$ cat config.mk
export PLATFORM = ihp-sg13g2
export DESIGN_NAME = csr_bank
export DESIGN_NICKNAME = d
export VERILOG_FILES = /design/src/rtl/csr_bank.sv
export SDC_FILE = /design/constraint.sdc
export NUM_CORES = 1
export LEC_CHECK = 0
export ABC_CLOCK_PERIOD_IN_PS = 2000
export BUFFER_PORTS_ARGS = -buffer_cell sg13g2_buf_2
export CAP_MARGIN = 20
export CORE_MARGIN = 25
export CORE_UTILIZATION = 38
export DETAILED_ROUTE_END_ITERATION = 8
export GPL_TIMING_DRIVEN = 1
export PLACE_DENSITY = 0.68
export SYNTH_ARGS = -nofsm -noshare
export SYNTH_HDL_FRONTEND = slang
export SYNTH_SLANG_ARGS = --single-unit
$ cat constraint.sdc
create_clock -name clk -period 2 [get_ports clk]
set_clock_uncertainty 0.05 [all_clocks]
set_input_delay 0.1 -clock clk [delete_from_list [all_inputs] [get_ports clk]]
set_output_delay 0.1 -clock clk [all_outputs]
set_load 0.02 [all_outputs]
$ cat src/rtl/csr_bank.sv
// Machine-mode CSR bank: trap entry/return, interrupt pending/cause, trap vector generation.
// Optional 64-bit mcycle/minstret counters are built when CSR_COUNTERS_EN is defined.
module csr_bank #(
   parameter int unsigned NUM_IRQ     = 4,
   parameter logic [31:0] RESET_MTVEC = 32'h0000_0000
) (
   input  logic               clk,
   input  logic               rst,
   input  logic               csr_write,
   input  logic [11:0]        csr_waddr,
   input  logic [31:0]        csr_wdata,
   input  logic [11:0]        csr_raddr,
   output logic [31:0]        csr_rdata,
   output logic               illegal_csr,
   input  logic               csr_exception,
   input  logic [31:0]        csr_exception_cause,
   input  logic [31:0]        csr_exception_pc,
   input  logic [31:0]        csr_exception_tval,
   input  logic               csr_mret,
   input  logic               instr_retire,
   input  logic [NUM_IRQ-1:0] irq,
   output logic               irq_pending,
   output logic [31:0]        irq_cause,
   output logic [31:0]        trap_vector,
   output logic [31:0]        csr_mepc,
   output logic               csr_interrupt_en
);

   localparam logic [11:0] AddrMstatus  = 12'h300;
   localparam logic [11:0] AddrMisa     = 12'h301;
   localparam logic [11:0] AddrMie      = 12'h304;
   localparam logic [11:0] AddrMtvec    = 12'h305;
   localparam logic [11:0] AddrMscratch = 12'h340;
   localparam logic [11:0] AddrMepc     = 12'h341;
   localparam logic [11:0] AddrMcause   = 12'h342;
   localparam logic [11:0] AddrMtval    = 12'h343;
   localparam logic [11:0] AddrMip      = 12'h344;
   localparam logic [11:0] AddrMhartid  = 12'hF14;
   localparam logic [31:0] MisaValue    = 32'h4000_0100;

   logic               r_mstatus_mie;
   logic               r_mstatus_mpie;
   logic [NUM_IRQ-1:0] r_mie;
   logic [29:0]        r_mtvec_base;
   logic               r_mtvec_mode;
   logic [31:0]        r_mscratch;
   logic [31:0]        r_mepc;
   logic [31:0]        r_mcause;
   logic [31:0]        r_mtval;

   logic [NUM_IRQ-1:0] w_pend;
   logic [31:0]        w_mie_full;
   logic [31:0]        w_mip_full;
   logic [31:0]        w_mstatus;
   logic [31:0]        w_mtvec;
   logic [31:0]        w_base;
   logic [31:0]        w_vec_cause;
   logic               w_unused;

   // Exception beats mret beats software for the trap-state CSRs only.
   always_ff @(posedge clk) begin
      if (rst) begin
         r_mstatus_mie  <= 1'b0;
         r_mstatus_mpie <= 1'b0;
         r_mepc         <= '0;
         r_mcause       <= '0;
         r_mtval        <= '0;
      end else if (csr_exception) begin
         r_mepc         <= {csr_exception_pc[31:2], 2'b00};
         r_mcause       <= csr_exception_cause;
         r_mtval        <= csr_exception_tval;
         r_mstatus_mpie <= r_mstatus_mie;
         r_mstatus_mie  <= 1'b0;
      end else if (csr_mret) begin
         r_mstatus_mie  <= r_mstatus_mpie;
         r_mstatus_mpie <= 1'b1;
      end else if (csr_write) begin
         case (csr_waddr)
            AddrMstatus: begin
               r_mstatus_mie  <= csr_wdata[3];
               r_mstatus_mpie <= csr_wdata[7];
            end
            AddrMepc:    r_mepc   <= {csr_wdata[31:2], 2'b00};
            AddrMcause:  r_mcause <= csr_wdata;
            AddrMtval:   r_mtval  <= csr_wdata;
            default: ;
         endcase
      end
   end

   always_ff @(posedge clk) begin
      if (rst) begin
         r_mie        <= '0;
         r_mtvec_base <= RESET_MTVEC[31:2];
         r_mtvec_mode <= 1'b0;
         r_mscratch   <= '0;
      end else if (csr_write) begin
         case (csr_waddr)
            AddrMie:      r_mie <= csr_wdata[16 +: NUM_IRQ];
            AddrMtvec: begin
               r_mtvec_base <= csr_wdata[31:2];
               // WARL: only direct (0) and vectored (1) modes are accepted
               if (csr_wdata[1:0] == 2'b00) r_mtvec_mode <= 1'b0;
               else if (csr_wdata[1:0] == 2'b01) r_mtvec_mode <= 1'b1;
            end
            AddrMscratch: r_mscratch <= csr_wdata;
            default: ;
         endcase
      end
   end

`ifdef CSR_COUNTERS_EN
   logic [63:0] r_mcycle;
   logic [63:0] r_minstret;

   // A software write to either half replaces that cycle's increment.
   always_ff @(posedge clk) begin
      if (rst) begin
         r_mcycle   <= '0;
         r_minstret <= '0;
      end else begin
         if (csr_write && csr_waddr == 12'hB00)      r_mcycle[31:0]  <= csr_wdata;
         else if (csr_write && csr_waddr == 12'hB80) r_mcycle[63:32] <= csr_wdata;
         else                                        r_mcycle <= r_mcycle + 64'd1;

         if (csr_write && csr_waddr == 12'hB02)      r_minstret[31:0]  <= csr_wdata;
         else if (csr_write && csr_waddr == 12'hB82) r_minstret[63:32] <= csr_wdata;
         else if (instr_retire)                      r_minstret <= r_minstret + 64'd1;
      end
   end
`endif

   always_comb begin
      w_mie_full = '0;
      w_mip_full = '0;
      w_mie_full[16 +: NUM_IRQ] = r_mie;
      w_mip_full[16 +: NUM_IRQ] = irq;
   end

   assign w_mstatus = {24'd0, r_mstatus_mpie, 3'd0, r_mstatus_mie, 3'd0};
   assign w_mtvec   = {r_mtvec_base, 1'b0, r_mtvec_mode};
   assign w_pend    = irq & r_mie;

   assign irq_pending      = r_mstatus_mie & (|w_pend);
   assign csr_mepc         = r_mepc;
   assign csr_interrupt_en = r_mstatus_mie;

   // Lowest pending index wins, so scan downward and let the last hit stick.
   always_comb begin
      irq_cause = '0;
      for (int i = NUM_IRQ - 1; i >= 0; i--) begin
         if (w_pend[i]) irq_cause = 32'h8000_0000 | 32'(16 + i);
      end
   end

   assign w_base      = {r_mtvec_base, 2'b00};
   assign w_vec_cause = csr_exception ? csr_exception_cause : irq_cause;

   always_comb begin
      trap_vector = w_base;
      if (r_mtvec_mode && !(csr_exception && !csr_exception_cause[31])) begin
         trap_vector = w_base + {w_vec_cause[29:0], 2'b00};
      end
   end

   always_comb begin
      csr_rdata   = '0;
      illegal_csr = 1'b0;
      case (csr_raddr)
         AddrMstatus:  csr_rdata = w_mstatus;
         AddrMisa:     csr_rdata = MisaValue;
         AddrMie:      csr_rdata = w_mie_full;
         AddrMtvec:    csr_rdata = w_mtvec;
         AddrMscratch: csr_rdata = r_mscratch;
         AddrMepc:     csr_rdata = r_mepc;
         AddrMcause:   csr_rdata = r_mcause;
         AddrMtval:    csr_rdata = r_mtval;
         AddrMip:      csr_rdata = w_mip_full;
         AddrMhartid:  csr_rdata = '0;
`ifdef CSR_COUNTERS_EN
         12'hB00:      csr_rdata = r_mcycle[31:0];
         12'hB80:      csr_rdata = r_mcycle[63:32];
         12'hB02:      csr_rdata = r_minstret[31:0];
         12'hB82:      csr_rdata = r_minstret[63:32];
`endif
         default:      illegal_csr = 1'b1;
      endcase
   end

`ifdef CSR_COUNTERS_EN
   assign w_unused = ^{csr_exception_pc[1:0], w_vec_cause[30]};
`else
   assign w_unused = ^{csr_exception_pc[1:0], w_vec_cause[30], instr_retire};
`endif

endmodule
; ---- After elaboration in Yosys (flattened, before gate mapping)
; Cells that the tools add are included.
[totals]
wordCells = 86
reg_bits = 163
out_inout_bits = 131
input_bits = 162
[op_classes]
mux = 29
bitwise = 2
n_eq_ne = 19
n_addsub = 1
reduce_logical = 26
[op_table]
columns = op, count
row1 = $mux 32, 17
row2 = $pmux 32 s9, 1
row3 = $eq 12x10->1 const B, 16
row4 = $add 32x32->32, 1
row5 = $mux 30, 1
row6 = $reduce_bool 2->1, 7
row7 = $eq 12x12->1 const B, 1
row8 = $reduce_and 3->1, 4
row9 = $mux 1, 10
row10 = $reduce_and 2->1, 5
row11 = $reduce_or 10->1, 1
row12 = $reduce_bool 3->1, 2
row13 = $and 4x4->4, 1
row14 = $reduce_or 4->1, 1
row15 = $eq 2x1->1 const B, 1
row16 = $logic_and 1x1->1, 2
row17 = $logic_not 1->1, 2
row18 = $logic_not 2->1, 1
row19 = $ne 2x2->1 const B, 1
row20 = $reduce_or 2->1, 1
row21 = $and 1x1->1, 1

; ---- Depth between registers and ports, before layout
; Gate-level depths: netlist of run 1.
[logic_depth]
ltp_word = 8
ltp_mapped = 17
depth_no_buf = 12

; ---- Worst setup path after synthesis of run 1
; Ideal clock, no wire load.
[synth_timing]
kind = reg2out
from = reg r_mie[1]
to = out trap_vector[25]
n_path_buf = 4
stages_incl_launch_ff = 17
arrival_time_ps = 1933
setup_slack_ps = -83
required_ps = 1850
path_cell_list = dfrbpq_1 -> buf_8 -> a22oi_1 -> buf_4 -> nand2b_2 -> o21ai_1 -> a221oi_1 -> buf_8 -> nand3b_1 -> buf_8 -> a21o_1 -> o21ai_1 -> a221oi_1 -> or3_1 -> or4_1 -> nand3b_1 -> xor2_1
[synth_via]
elab_chain_cells = 6
[synth_lines]
columns = item, line_no
row1 = start: declaration, 43  ; logic [NUM_IRQ-1:0] r_mie;
row2 = start signal: assignment, 99  ; AddrMie: r_mie <= csr_wdata[16 +: NUM_IRQ];
row3 = $and 4x4->4, 142  ; assign w_pend = irq & r_mie;
row4 = $mux 32 (2 in series), 152  ; if (w_pend[i]) irq_cause = 32'h8000_0000 | 32'(16 + i);
row5 = $mux 30, 157  ; assign w_vec_cause = csr_exception ? csr_exception_cause : irq_cause;
row6 = $add 32x32->32, 162  ; trap_vector = w_base + {w_vec_cause[29:0], 2'b00};
row7 = $mux 32, 161  ; if (r_mtvec_mode && !(csr_exception && !csr_exception_cause[31])) begin
row8 = end: declaration, 24  ; output logic [31:0] trap_vector,
; Every way passes these cells.

; ---- Worst setup path in the final report of run 1
[layout_timing]
from = reg r_mie[2]
to = out trap_vector[13]
[layout_via]
elab_chain_cells = 7
[layout_lines]
columns = item, line_no
row1 = $and 4x4->4, 142
row2 = $mux 32 (3 in series), 152
row3 = $mux 30, 157
row4 = $add 32x32->32, 162
row5 = $mux 32, 161
; Every way passes these cells.

==> results of run 1 <==
## report_power, final
group	switching, mW	internal [mW]
clock	1.12	2.38
combinational	0.538	0.454
sequential	0.0473	4.53
total	1.71	7.37
## cells in the final DEF, fill, tap and decap left out, drive strengths merged
cell | netlist | final
or2 | 12 | 12
nor2 | 128 | 128
nand2 | 370 | 370
or4 | 2 | 2
nand2b | 27 | 27
mux2 | 60 | 60
mux4 | 2 | 2
xor2 | 21 | 21
dfrbpq | 163 | 163
and3 | 11 | 11
nor3 | 32 | 32
or3 | 3 | 3
nor2b | 42 | 42
nor4 | 5 | 5
o21ai | 120 | 120
inv | 32 | 35
dlygate4sd3 | 0 | 131
buf | 268 | 683
nand3b | 11 | 11
and4 | 2 | 2
and2 | 39 | 39
xnor2 | 35 | 35
nand3 | 40 | 40
a22oi | 86 | 86
a221oi | 24 | 24
a21o | 15 | 15
tiehi | 1 | 163
nand4 | 5 | 5
tielo | 1 | 32
a21oi | 282 | 282
## per-stage QoR
step / util [%] / instance area, µm² / power, mW / worst slack, ns / TNS (ns)
floorplan: - / 24800 / 5.09 / -0.0755 / -0.296
global placement: 45.8 / 27800 / 5.39 / -0.203 / -2.34
detailed placement: 45.8 / 27800 / 5.41 / -0.243 / -3.64
CTS: 52.1 / 31700 / 9.05 / -0.585 / -11.81
global route: 52.6 / 31900 / 9.33 / -0.805 / -17.40
finish: 52.6 / 31900 / 9.08 / -0.609 / -12.28
## area by class of cell
| type | count | area (µm²) |
|---|---|---|
| Clock buffer | 50 | 1510 |
| Clock inverter | 3 | 16.3 |
| Fill cell | 3649 | 28800 |
| Inverter | 32 | 176 |
| Multi-Input combinational cell | 1374 | 13200 |
| Sequential cell | 163 | 8000 |
| Tie cell | 195 | 1420 |
| Timing Repair Buffer | 764 | 7660 |
## flip-flops by register name, indices dropped and copies added (netlist names)
signal / count
r_mtvec_base: 30
r_mtvec_mode: 1
r_mie: 4
r_mcause: 32
csr_interrupt_en: 1
csr_mepc: 30
r_mtval: 32
r_mscratch: 32
r_mstatus_mpie: 1
## cells by family (layout without fill, tap and decap cells)
family | count (synthesis) | in the layout
AND/OR/NAND/NOR | 729 | 729
AO/OA/AOI/OAI | 527 | 527
buffers and inverters | 300 | 849
flip-flops | 163 | 163
multiplexers | 62 | 62
XOR/XNOR | 56 | 56
other | 2 | 195
## per-layer routing
layer | vias to the layer above | GRT usage [%]
Metal1 | 7590 | -
Metal2 | 6981 | 26.2
Metal3 | 652 | 17.6
Metal4 | 12 | 0.409
Metal5 | - | 0
## final timing paths
check,depth (start not counted),slack (ns),endpoint,from
setup / recovery,16,-0.61,trap_vector[13],r_mie[2]$_SDFFE_PP0P_
hold / removal,5,0.05,r_mcause[11]$_SDFFE_PP0P_,csr_exception_cause[11]
setup reg to reg,5,0.93,csr_mepc[26]$_SDFFE_PP0P_,csr_mepc[26]$_SDFFE_PP0P_
hold reg to reg,2,0.25,r_mscratch[24]$_SDFFE_PP0P_,r_mscratch[24]$_SDFFE_PP0P_
## worst max-delay path, stage by stage (launching register included)
cell and delay (ns):
sg13g2_dfrbpq_2 0.19, sg13g2_nand2_2 0.05, sg13g2_a221oi_1 0.23, sg13g2_nor3_2 0.10
sg13g2_a221oi_1 0.15, sg13g2_buf_2 0.14, sg13g2_nand3b_1 0.11, sg13g2_buf_8 0.11
sg13g2_buf_8 0.07, sg13g2_nand3b_1 0.15, sg13g2_nand3_1 0.11, sg13g2_a21oi_1 0.09
sg13g2_o21ai_1 0.16, sg13g2_a21oi_2 0.09, sg13g2_nor3_2 0.10, sg13g2_xor2_1 0.11
sg13g2_buf_2 0.11
## repair_timing
action | 4_1_cts | 5_1_grt
resized for setup | 19 | 49
hold buffers | 131 | 0
setup endpoints to repair | 27 | 42
setup buffers | 12 | 11
hold endpoints to repair | 158 | 0
gates cloned | 0 | 0
pin swaps | 36 | 60
## synth_stat cells, types with 3 or more instances
master,number
sg13g2_inv_1,31
sg13g2_a21oi_1,278
sg13g2_dfrbpq_1,163
sg13g2_and2_1,39
sg13g2_buf_1,226
sg13g2_a21oi_2,4
sg13g2_a22oi_1,86
sg13g2_buf_8,7
sg13g2_buf_4,10
sg13g2_a221oi_1,24
sg13g2_nor2b_1,42
sg13g2_xor2_1,21
sg13g2_mux2_1,60
sg13g2_nand3_1,40
sg13g2_nand2b_1,25
sg13g2_nand2_2,3
sg13g2_nor4_1,4
sg13g2_nor3_1,30
sg13g2_a21o_1,15
sg13g2_xnor2_1,35
sg13g2_buf_2,25
sg13g2_nor2_1,128
sg13g2_o21ai_1,120
sg13g2_nand3b_1,11
sg13g2_or2_1,12
sg13g2_and3_1,11
sg13g2_or3_1,3
sg13g2_nand2_1,367
sg13g2_nand4_1,5
==> results.cfg, run 1 <==
[run_status]
status = finished, violations left
violated_checks = fanout limit, setup timing

[clocking]
tritoncts_num_sinks = 163
cts_buffer_depth = 3
cts_buffers = 49
worst_skew_pair.late_latency_ns = 0.37
cts_root_buffer = sg13g2_buf_8
cts.htree.levels = 5
tritoncts = done
worst_setup_hold_path_clk_slew_ns = 0.03

[hold_path]
min_delay_worst_type = in2reg

[yosys]
netlist.area_leader.share_pct = 34.2
post_synthesis_cells = 1839
synthesis.yosys.warnings = 1
synth-seq-area-share_pct = 34.2
syn_avg_cell_area_um2 = 12.7
post_synth_mux_area_share_pct = 4.99
yosys_most_used_dff = sg13g2_dfrbpq_1
post-synth-top-area-cell = sg13g2_dfrbpq_1
synth.top_cells.by_area = sg13g2_dfrbpq_1, sg13g2_nand2_1, sg13g2_a21oi_1
syn_area_um2 = 23400
synthXorXnorAreaFrac_pct = 3.48
synth_comb_area_leader = simple AND/OR/NAND/NOR gates
yosys.area_share.simple_pct = 25.2
yosysUniqueCellTypes = 38
compound_gate_fraction_of_synth_area_pct = 22.0
synth_seq_cells = 163

[sta]
rsz0062_at_grt = true
fanout_violations = 1
fin_hold_ws_ns = 0.0532
worst_slew_pin_slew_ns = 0.355
final_number_of_setup_violating_endpoints = 27
period_minus_slack_ns = 2.61
final_max_slew_viol_count = 0
setup_ws_ns = -0.609
fmaxAchievable_mhz = 383
final-hold-violation-count = 0
max_slew_margin_pct = 85.8
final.period_utilization_pct = 130

[detailed_routing]
final_routed_drc_violation_total = 0
vias = 15235
detail_route.iter0.violations = 1258
post_drt_via_cell_ratio = 5.90
highest_routed_metal_layer = Metal5
detail_route.wl_per_cell_um = 29.5
wirelength_metal2_mm = 37.1
route.antenna.remaining_nets = 0
metal3WireLength_mm = 34.5
route.metal4.wl_mm = 4.39
total_wire_length_mm = 76.1
length_of_the_first_detailed_routing_pass_in_iterations = 5

[placement]
portBuffers = 257
post_dp_hpwl_mm = 61.8
place_inst = 2375
finalWeightedCongestion = 0.565

[power_and_ir_drop]
leakagePower_nw = 1970
cellPowerDensity_nw_per_um2 = 284
max-vdd-ir-drop_mv = 5.01

[worst_setup_path]
critPathCaptureType = primary output
timing.critical_path.required_ns = 1.85
timing.critical_path.fanout_max = 7
worst-endpoint-arrival_ns = 2.46
critical_path_startpoint_category = flip-flop
timing.setup.critical_path_class = reg2out

[die]
die_footprint_um2 = 88800
initial_core_util_pct = 38.5
nWellTaps = 0
die_width_um = 298
boundaryPins = 293
coreArea_um2 = 60700
die-height_um = 298
placement_rows = 65

[cells_and_area]
post_route_cells_drive_above_1_share_pct = 16.9
stdcell_count = 2581
nets = 2741
area_delta_synth_final_pct = 36.7
insertedDiodeCount = 0

[run]
maxCapViolCount = 0

[global_routing]
global_route.usage.total_pct = 10.8
pin_count_of_the_biggest_net_entering_global_routing = 17
first_global_vias = 14694
grt_antenna_before_repair = 0
globalRoute.totalOverflow = 0
grt_first_pass_wirelength_mm = 110
No activity file was read; power rests on OpenSTA's default activity.
==> run 2, diff against run 1 <==
--- a/config.mk
+++ b/config.mk
@@ -13,6 +13,7 @@
 export DETAILED_ROUTE_END_ITERATION = 8
 export GPL_TIMING_DRIVEN = 1
 export PLACE_DENSITY = 0.68
+export SKIP_LAST_GASP = 1
 export SYNTH_ARGS = -nofsm -noshare
 export SYNTH_HDL_FRONTEND = slang
 export SYNTH_SLANG_ARGS = --single-unit
==> run 2 against run 1 <==
Critical path type unchanged; hold slack better by 0.013 ns; via count about the same; cell count is essentially flat; count of clock-buffer cells in the layout unchanged; register-to-register slack hardly changed; routed wire length up 0.11%; the run still ends with fanout limit, setup timing unresolved.
==> results.cfg, run 2 (synthesis gave the netlist of run 1 again) <==
[cells_and_area]
final_core_density_pct = 52.5
insertedDiodeCount = 0
layout_commonest_cell = sg13g2_nand2_1
nets = 2740
most-common-layout-cells = sg13g2_nand2_1, sg13g2_buf_2, sg13g2_buf_1, sg13g2_a21oi_1, sg13g2_tiehi
post_route_cells_drive_above_1_share_pct = 16.7
stdcell_count = 2580
area_delta_synth_final_pct = 36.4
layout_top_registers = r_mcause x32, r_mscratch x32, r_mtval x32

[placement]
place_inst = 2375
finalWeightedCongestion = 0.565
portBuffers = 257
post_dp_hpwl_mm = 61.8

[detailed_routing]
detail_route.iter0.violations = 1311
route.antenna.remaining_nets = 0
length_of_the_first_detailed_routing_pass_in_iterations = 5
post_drt_via_cell_ratio = 5.90
detail_route.wl_per_cell_um = 29.5
total_wire_length_mm = 76.2
final_routed_drc_violation_total = 0
vias = 15233

[global_routing]
grt_first_pass_wirelength_mm = 110
globalRoute.totalOverflow = 0
pin_count_of_the_biggest_net_entering_global_routing = 17
first_global_vias = 14689
global_route.usage.total_pct = 10.8
grt_antenna_before_repair = 0

[clocking]
cts_buffer_depth = 3
worst_skew_pair.late_latency_ns = 0.37
worst_setup_hold_path_clk_slew_ns = 0.03
cts_buffers = 49
tritoncts = done
cts.htree.levels = 5
tritoncts_num_sinks = 163
cts_root_buffer = sg13g2_buf_8

[worst_setup_path]
timing.critical_path.fanout_max = 7
register_to_register_setup_slack_ns = 0.93
critPathCaptureType = primary output
timing.rr.end = csr_mepc[26]$_SDFFE_PP0P_
crit_family = simple AND/OR/NAND/NOR gates
worst-endpoint-arrival_ns = 2.45
startpoint_of_the_worst_setup_timing_path = r_mie[2]$_SDFFE_PP0P_
reg2reg_depth = 5
timing.setup.critical_path_class = reg2out
timing.critical_path.required_ns = 1.85
cp_slowest_stage_delay_ns = 0.22
crit-reg2reg-launch = csr_mepc[26]$_SDFFE_PP0P_
critical_path_startpoint_category = flip-flop
cp_num_cells = 17
timing.critical_path.slowest_stage_cell = sg13g2_a221oi_1
crit_chain = nand2_2 > a221oi_1 > nor3_2 > a221oi_1 > buf_2 > nand3b_1 > buf_8 > buf_8 > nand3b_1 > nand2_2 > a21oi_1 > o21ai_1 > buf_1 > and3_1 > nor3_2 > xor2_1 > buf_2
cp_num_buf_inv = 5
worst_setup_path_endpoint = trap_vector[13]

[die]
die_width_um = 298
die_footprint_um2 = 88800
die-height_um = 298
nWellTaps = 0
initial_core_util_pct = 38.5
placement_rows = 65
boundaryPins = 293
coreArea_um2 = 60700

[run_status]
violated_checks = fanout limit, setup timing
status = finished, violations left

[sta]
period_minus_slack_ns = 2.60
setup_ws_ns = -0.600
fanout_violations = 1
worst_slew_pin_slew_ns = 0.368
final-hold-violation-count = 0
max_slew_margin_pct = 85.3
final_max_slew_viol_count = 0
final.period_utilization_pct = 130
finalSetupTns_ns = -11.96
final_number_of_setup_violating_endpoints = 27
fmaxAchievable_mhz = 385
rsz0062_at_grt = true

[power_and_ir_drop]
max-vdd-ir-drop_mv = 5.00
cellPowerDensity_nw_per_um2 = 285
finalPower_mw = 9.08
leakagePower_nw = 1970

[run]
maxCapViolCount = 0

[hold_path]
min_delay_worst_type = in2reg
-- run 2: area by class of cell --
| cell class | instances | area (µm²) |
|---|---|---|
| fill | 3657 | 28900 |
| multi-input combinational | 1374 | 13100 |
| sequential | 163 | 8000 |
| timing repair buffer | 763 | 7600 |
| clock buffer | 50 | 1510 |
| tie | 195 | 1420 |
| inverter | 32 | 176 |
| clock inverter | 3 | 16.3 |
-- run 2: worst min path at each step --
stage	start	slack, ns	end	cells after the start
2_1_floorplan	csr_wdata[0]	0.16	r_mscratch[0]$_SDFFE_PP0P_	2
3_3_place_gp	csr_exception_pc[3]	0.23	csr_mepc[3]$_SDFFE_PP0P_	3
3_5_place_dp	csr_exception_pc[31]	0.23	csr_mepc[31]$_SDFFE_PP0P_	3
4_1_cts	csr_exception_cause[11]	0.01	r_mcause[11]$_SDFFE_PP0P_	5
5_1_grt	csr_exception_cause[31]	0.05	r_mcause[31]$_SDFFE_PP0P_	6
6_report	csr_exception_cause[11]	0.07	r_mcause[11]$_SDFFE_PP0P_	5
-- run 2: report_power, final --
part,switching [mW],total (mW),internal [mW]
combinational,0.540,0.994,0.454
clock,1.12,3.51,2.38
sequential,0.0469,4.58,4.53
total,1.71,9.08,7.37
-- run 2: timing repair --
action | in CTS | in global routing
hold buffers | 131 | 0
gates resized for setup | 17 | 40
hold endpoints to repair | 158 | 0
pin swaps | 36 | 59
setup buffers | 12 | 11
setup endpoints to repair | 27 | 42
-- run 2: per-stage QoR --
stage               cell area [µm²]  setup WS, ns  hold slack [ns]
floorplan                     24800       -0.0755            0.156
global placement              27800        -0.203            0.229
detailed placement            27800        -0.243            0.227
CTS                           31600        -0.585           0.0102
global route                  31900        -0.805           0.0545
finish                        31900        -0.600           0.0659
-- run 2: worst min-delay path: cells and delay by family --
kind	cells	cell delay (ns)
AOI/OAI and AO/OA	2	0.13
buffers and inverters	1	0.09
and+or+nand+nor	2	0.13
-- run 2: routing by layer --
metal / wire length (µm) / vias to the layer above / track usage, %
Metal3: 34600 / 618 / 17.6
Metal5: 104 / - / 0
Metal4: 4470 / 13 / 0.409
Metal2: 37000 / 7018 / 26.1
Metal1: - / 7584 / -
==> run 3, diff against run 2 <==
==> constraint.sdc (replaced) <==
create_clock -name clk -period 2 [get_ports clk]
set_clock_uncertainty 0.05 [all_clocks]
set_input_delay 0.1 -clock clk [delete_from_list [all_inputs] [get_ports clk]]
set_output_delay 0.1 -clock clk [all_outputs]
set_load 0.005 [all_outputs]
==> run 3 against run 2 <==
The flow still finishes with violations (fanout limit, setup timing); via count shrank 0.19%; non-clock buffer count grew 5; global-route usage decreased by 0.085 points; final area is essentially flat; critical path depth down 2; setup slack got worse by 0.061 ns; combinational power fell by 3.8%; die area stayed put; flip-flop and latch count unchanged; clock power hardly changed.
==> results.cfg, run 3 (synthesis gave the netlist of run 1 again) <==
[run_status]
status = finished, violations left
violated_checks = fanout limit, setup timing

[sta]
final-hold-violation-count = 0
final.period_utilization_pct = 133
worst_slew_pin_slew_ns = 0.457
final_max_slew_viol_count = 0
final_number_of_setup_violating_endpoints = 27
fanout_violations = 1
max_slew_margin_pct = 81.8
period_minus_slack_ns = 2.66
fmaxAchievable_mhz = 376
setup_ws_ns = -0.661
rsz0062_at_grt = true
finalSetupTns_ns = -13.12

[cells_and_area]
layout_commonest_cell = sg13g2_nand2_1
area_delta_synth_final_pct = 36.3
layout_top_registers = r_mcause x32, r_mscratch x32, r_mtval x32
most-common-layout-cells = sg13g2_nand2_1, sg13g2_buf_1, sg13g2_buf_2, sg13g2_a21oi_1, sg13g2_tiehi
nets = 2745
layout.cell_area.non_filler_um2 = 31900
insertedDiodeCount = 0
post_route_cells_drive_above_1_share_pct = 16.2
final_core_density_pct = 52.4
layout.filler_cells = 3642

[worst_setup_path]
startpoint_of_the_worst_setup_timing_path = r_mie[3]$_SDFFE_PP0P_
worst-endpoint-arrival_ns = 2.51
timing.critical_path.required_ns = 1.85
timing.setup.critical_path_class = reg2out
critical_path_startpoint_category = flip-flop
timing.critical_path.fanout_max = 4
critPathCaptureType = primary output
crit-reg2reg-launch = csr_mepc[31]$_SDFFE_PP0P_

[detailed_routing]
final_routed_drc_violation_total = 0
total_wire_length_mm = 75.4
detail_route.wl_per_cell_um = 29.2
length_of_the_first_detailed_routing_pass_in_iterations = 5
vias = 15204
detail_route.iter0.violations = 1194
post_drt_via_cell_ratio = 5.88
route.antenna.remaining_nets = 0

[clocking]
worst_setup_hold_path_clk_slew_ns = 0.03
worst_skew_pair.late_latency_ns = 0.37
tritoncts = done
cts_buffer_depth = 3
cts_buffers = 49
tritoncts_num_sinks = 163
cts.htree.levels = 5
cts_root_buffer = sg13g2_buf_8

[run]
maxCapViolCount = 0

[die]
die_width_um = 298
die-height_um = 298
nWellTaps = 0
die_footprint_um2 = 88800
placement_rows = 65
boundaryPins = 293
coreArea_um2 = 60700
initial_core_util_pct = 38.5

[global_routing]
groute.layer.metal2.usage_pct = 25.8
grt_antenna_before_repair = 0
global_route.usage.total_pct = 10.7
pin_count_of_the_biggest_net_entering_global_routing = 17
grt_first_pass_wirelength_mm = 110
groute.layer.metal4.usage_pct = 0.510
globalRoute.totalOverflow = 0
metal3_usage_pct = 17.4
gr-max-usage-layer = Metal2
first_global_vias = 14967

[placement]
portBuffers = 257
post_dp_hpwl_mm = 61.5
placed_cell_area_um2 = 27900
finalWeightedCongestion = 0.571

[power_and_ir_drop]
leakagePower_nw = 1970
finalPower_mw = 9.04
max-vdd-ir-drop_mv = 9.66
cellPowerDensity_nw_per_um2 = 284

[hold_path]
hold_path_startpoint = csr_waddr[2]
min_delay_worst_type = in2reg
## run 3: cell types whose count changed in the layout (fill, tap and decap cells not counted), moves of 3 or more
cell                  previous run  this run
sg13g2_dlygate4sd3_1           131       121
sg13g2_dfrbpq_1                155       160
sg13g2_a21oi_1                 268       271
sg13g2_a21oi_2                  14        11
sg13g2_buf_8                    49        52
sg13g2_buf_1                   298       317
sg13g2_dfrbpq_2                  8         3
sg13g2_buf_2                   313       304
## run 3: power breakdown
part / internal [mW] / switching, mW
Sequential: 4.53 / 0.0465
Clock: 2.38 / 1.13
Combinational: 0.447 / 0.509
## run 3: cell type report
class / instances / area, µm² / share of cell area (%)
clock buffers: 49 / 1500 / 4.72
clock inverters: 3 / 16.3 / 0.0513
inverters: 32 / 176 / 0.553
multi-input cells: 1374 / 13100 / 41.2
flip-flops and latches: 163 / 7990 / 25.1
tie cells: 195 / 1420 / 4.44
repair buffers: 768 / 7620 / 23.9
## run 3: metrics by stage
stage | hold slack (ns) | instances | setup slack [ns]
final | 0.0418 | 2584 | -0.661
after CTS | 0.0212 | 2586 | -0.562
after floorplan | 0.156 | 2032 | 0.00364
after detailed placement | 0.229 | 2388 | -0.242
after global placement | 0.230 | 2388 | -0.168
after global routing | 0.0538 | 2584 | -0.841
## run 3: timing repair
action / in CTS / in global routing
setup endpoints to repair: 30 / 34
hold endpoints to repair: 155 / 0
pin swaps: 62 / 37
hold buffers: 121 / 0
setup buffers: 32 / 9
gates resized for setup: 29 / 23
## run 3: worst max-delay path, cell delays in order (launching register included)
cell and delay (ns):
sg13g2_dfrbpq_2 0.19, sg13g2_and2_1 0.08, sg13g2_a221oi_1 0.22, sg13g2_nor3_2 0.11
sg13g2_a221oi_1 0.21, sg13g2_buf_1 0.12, sg13g2_o21ai_1 0.13, sg13g2_and2_1 0.12
sg13g2_o21ai_1 0.04, sg13g2_nand4_1 0.19, sg13g2_buf_8 0.13, sg13g2_o21ai_1 0.14
sg13g2_mux2_1 0.20, sg13g2_a21oi_2 0.07, sg13g2_xnor2_1 0.09, sg13g2_buf_2 0.10
## run 3: final timing paths
check,end,slack [ns],depth (start not counted)
setup / recovery,trap_vector[30],-0.66,15
hold / removal,r_mscratch[3]$_SDFFE_PP0P_,0.04,5
setup reg to reg,csr_mepc[31]$_SDFFE_PP0P_,0.97,4
hold reg to reg,r_mscratch[18]$_SDFFE_PP0P_,0.25,2
## run 3: routing by layer
layer	wire, µm	part of all wire (%)
Metal4	3970	5.3
Metal2	36800	49
Metal5	168	0.22
Metal3	34500	46
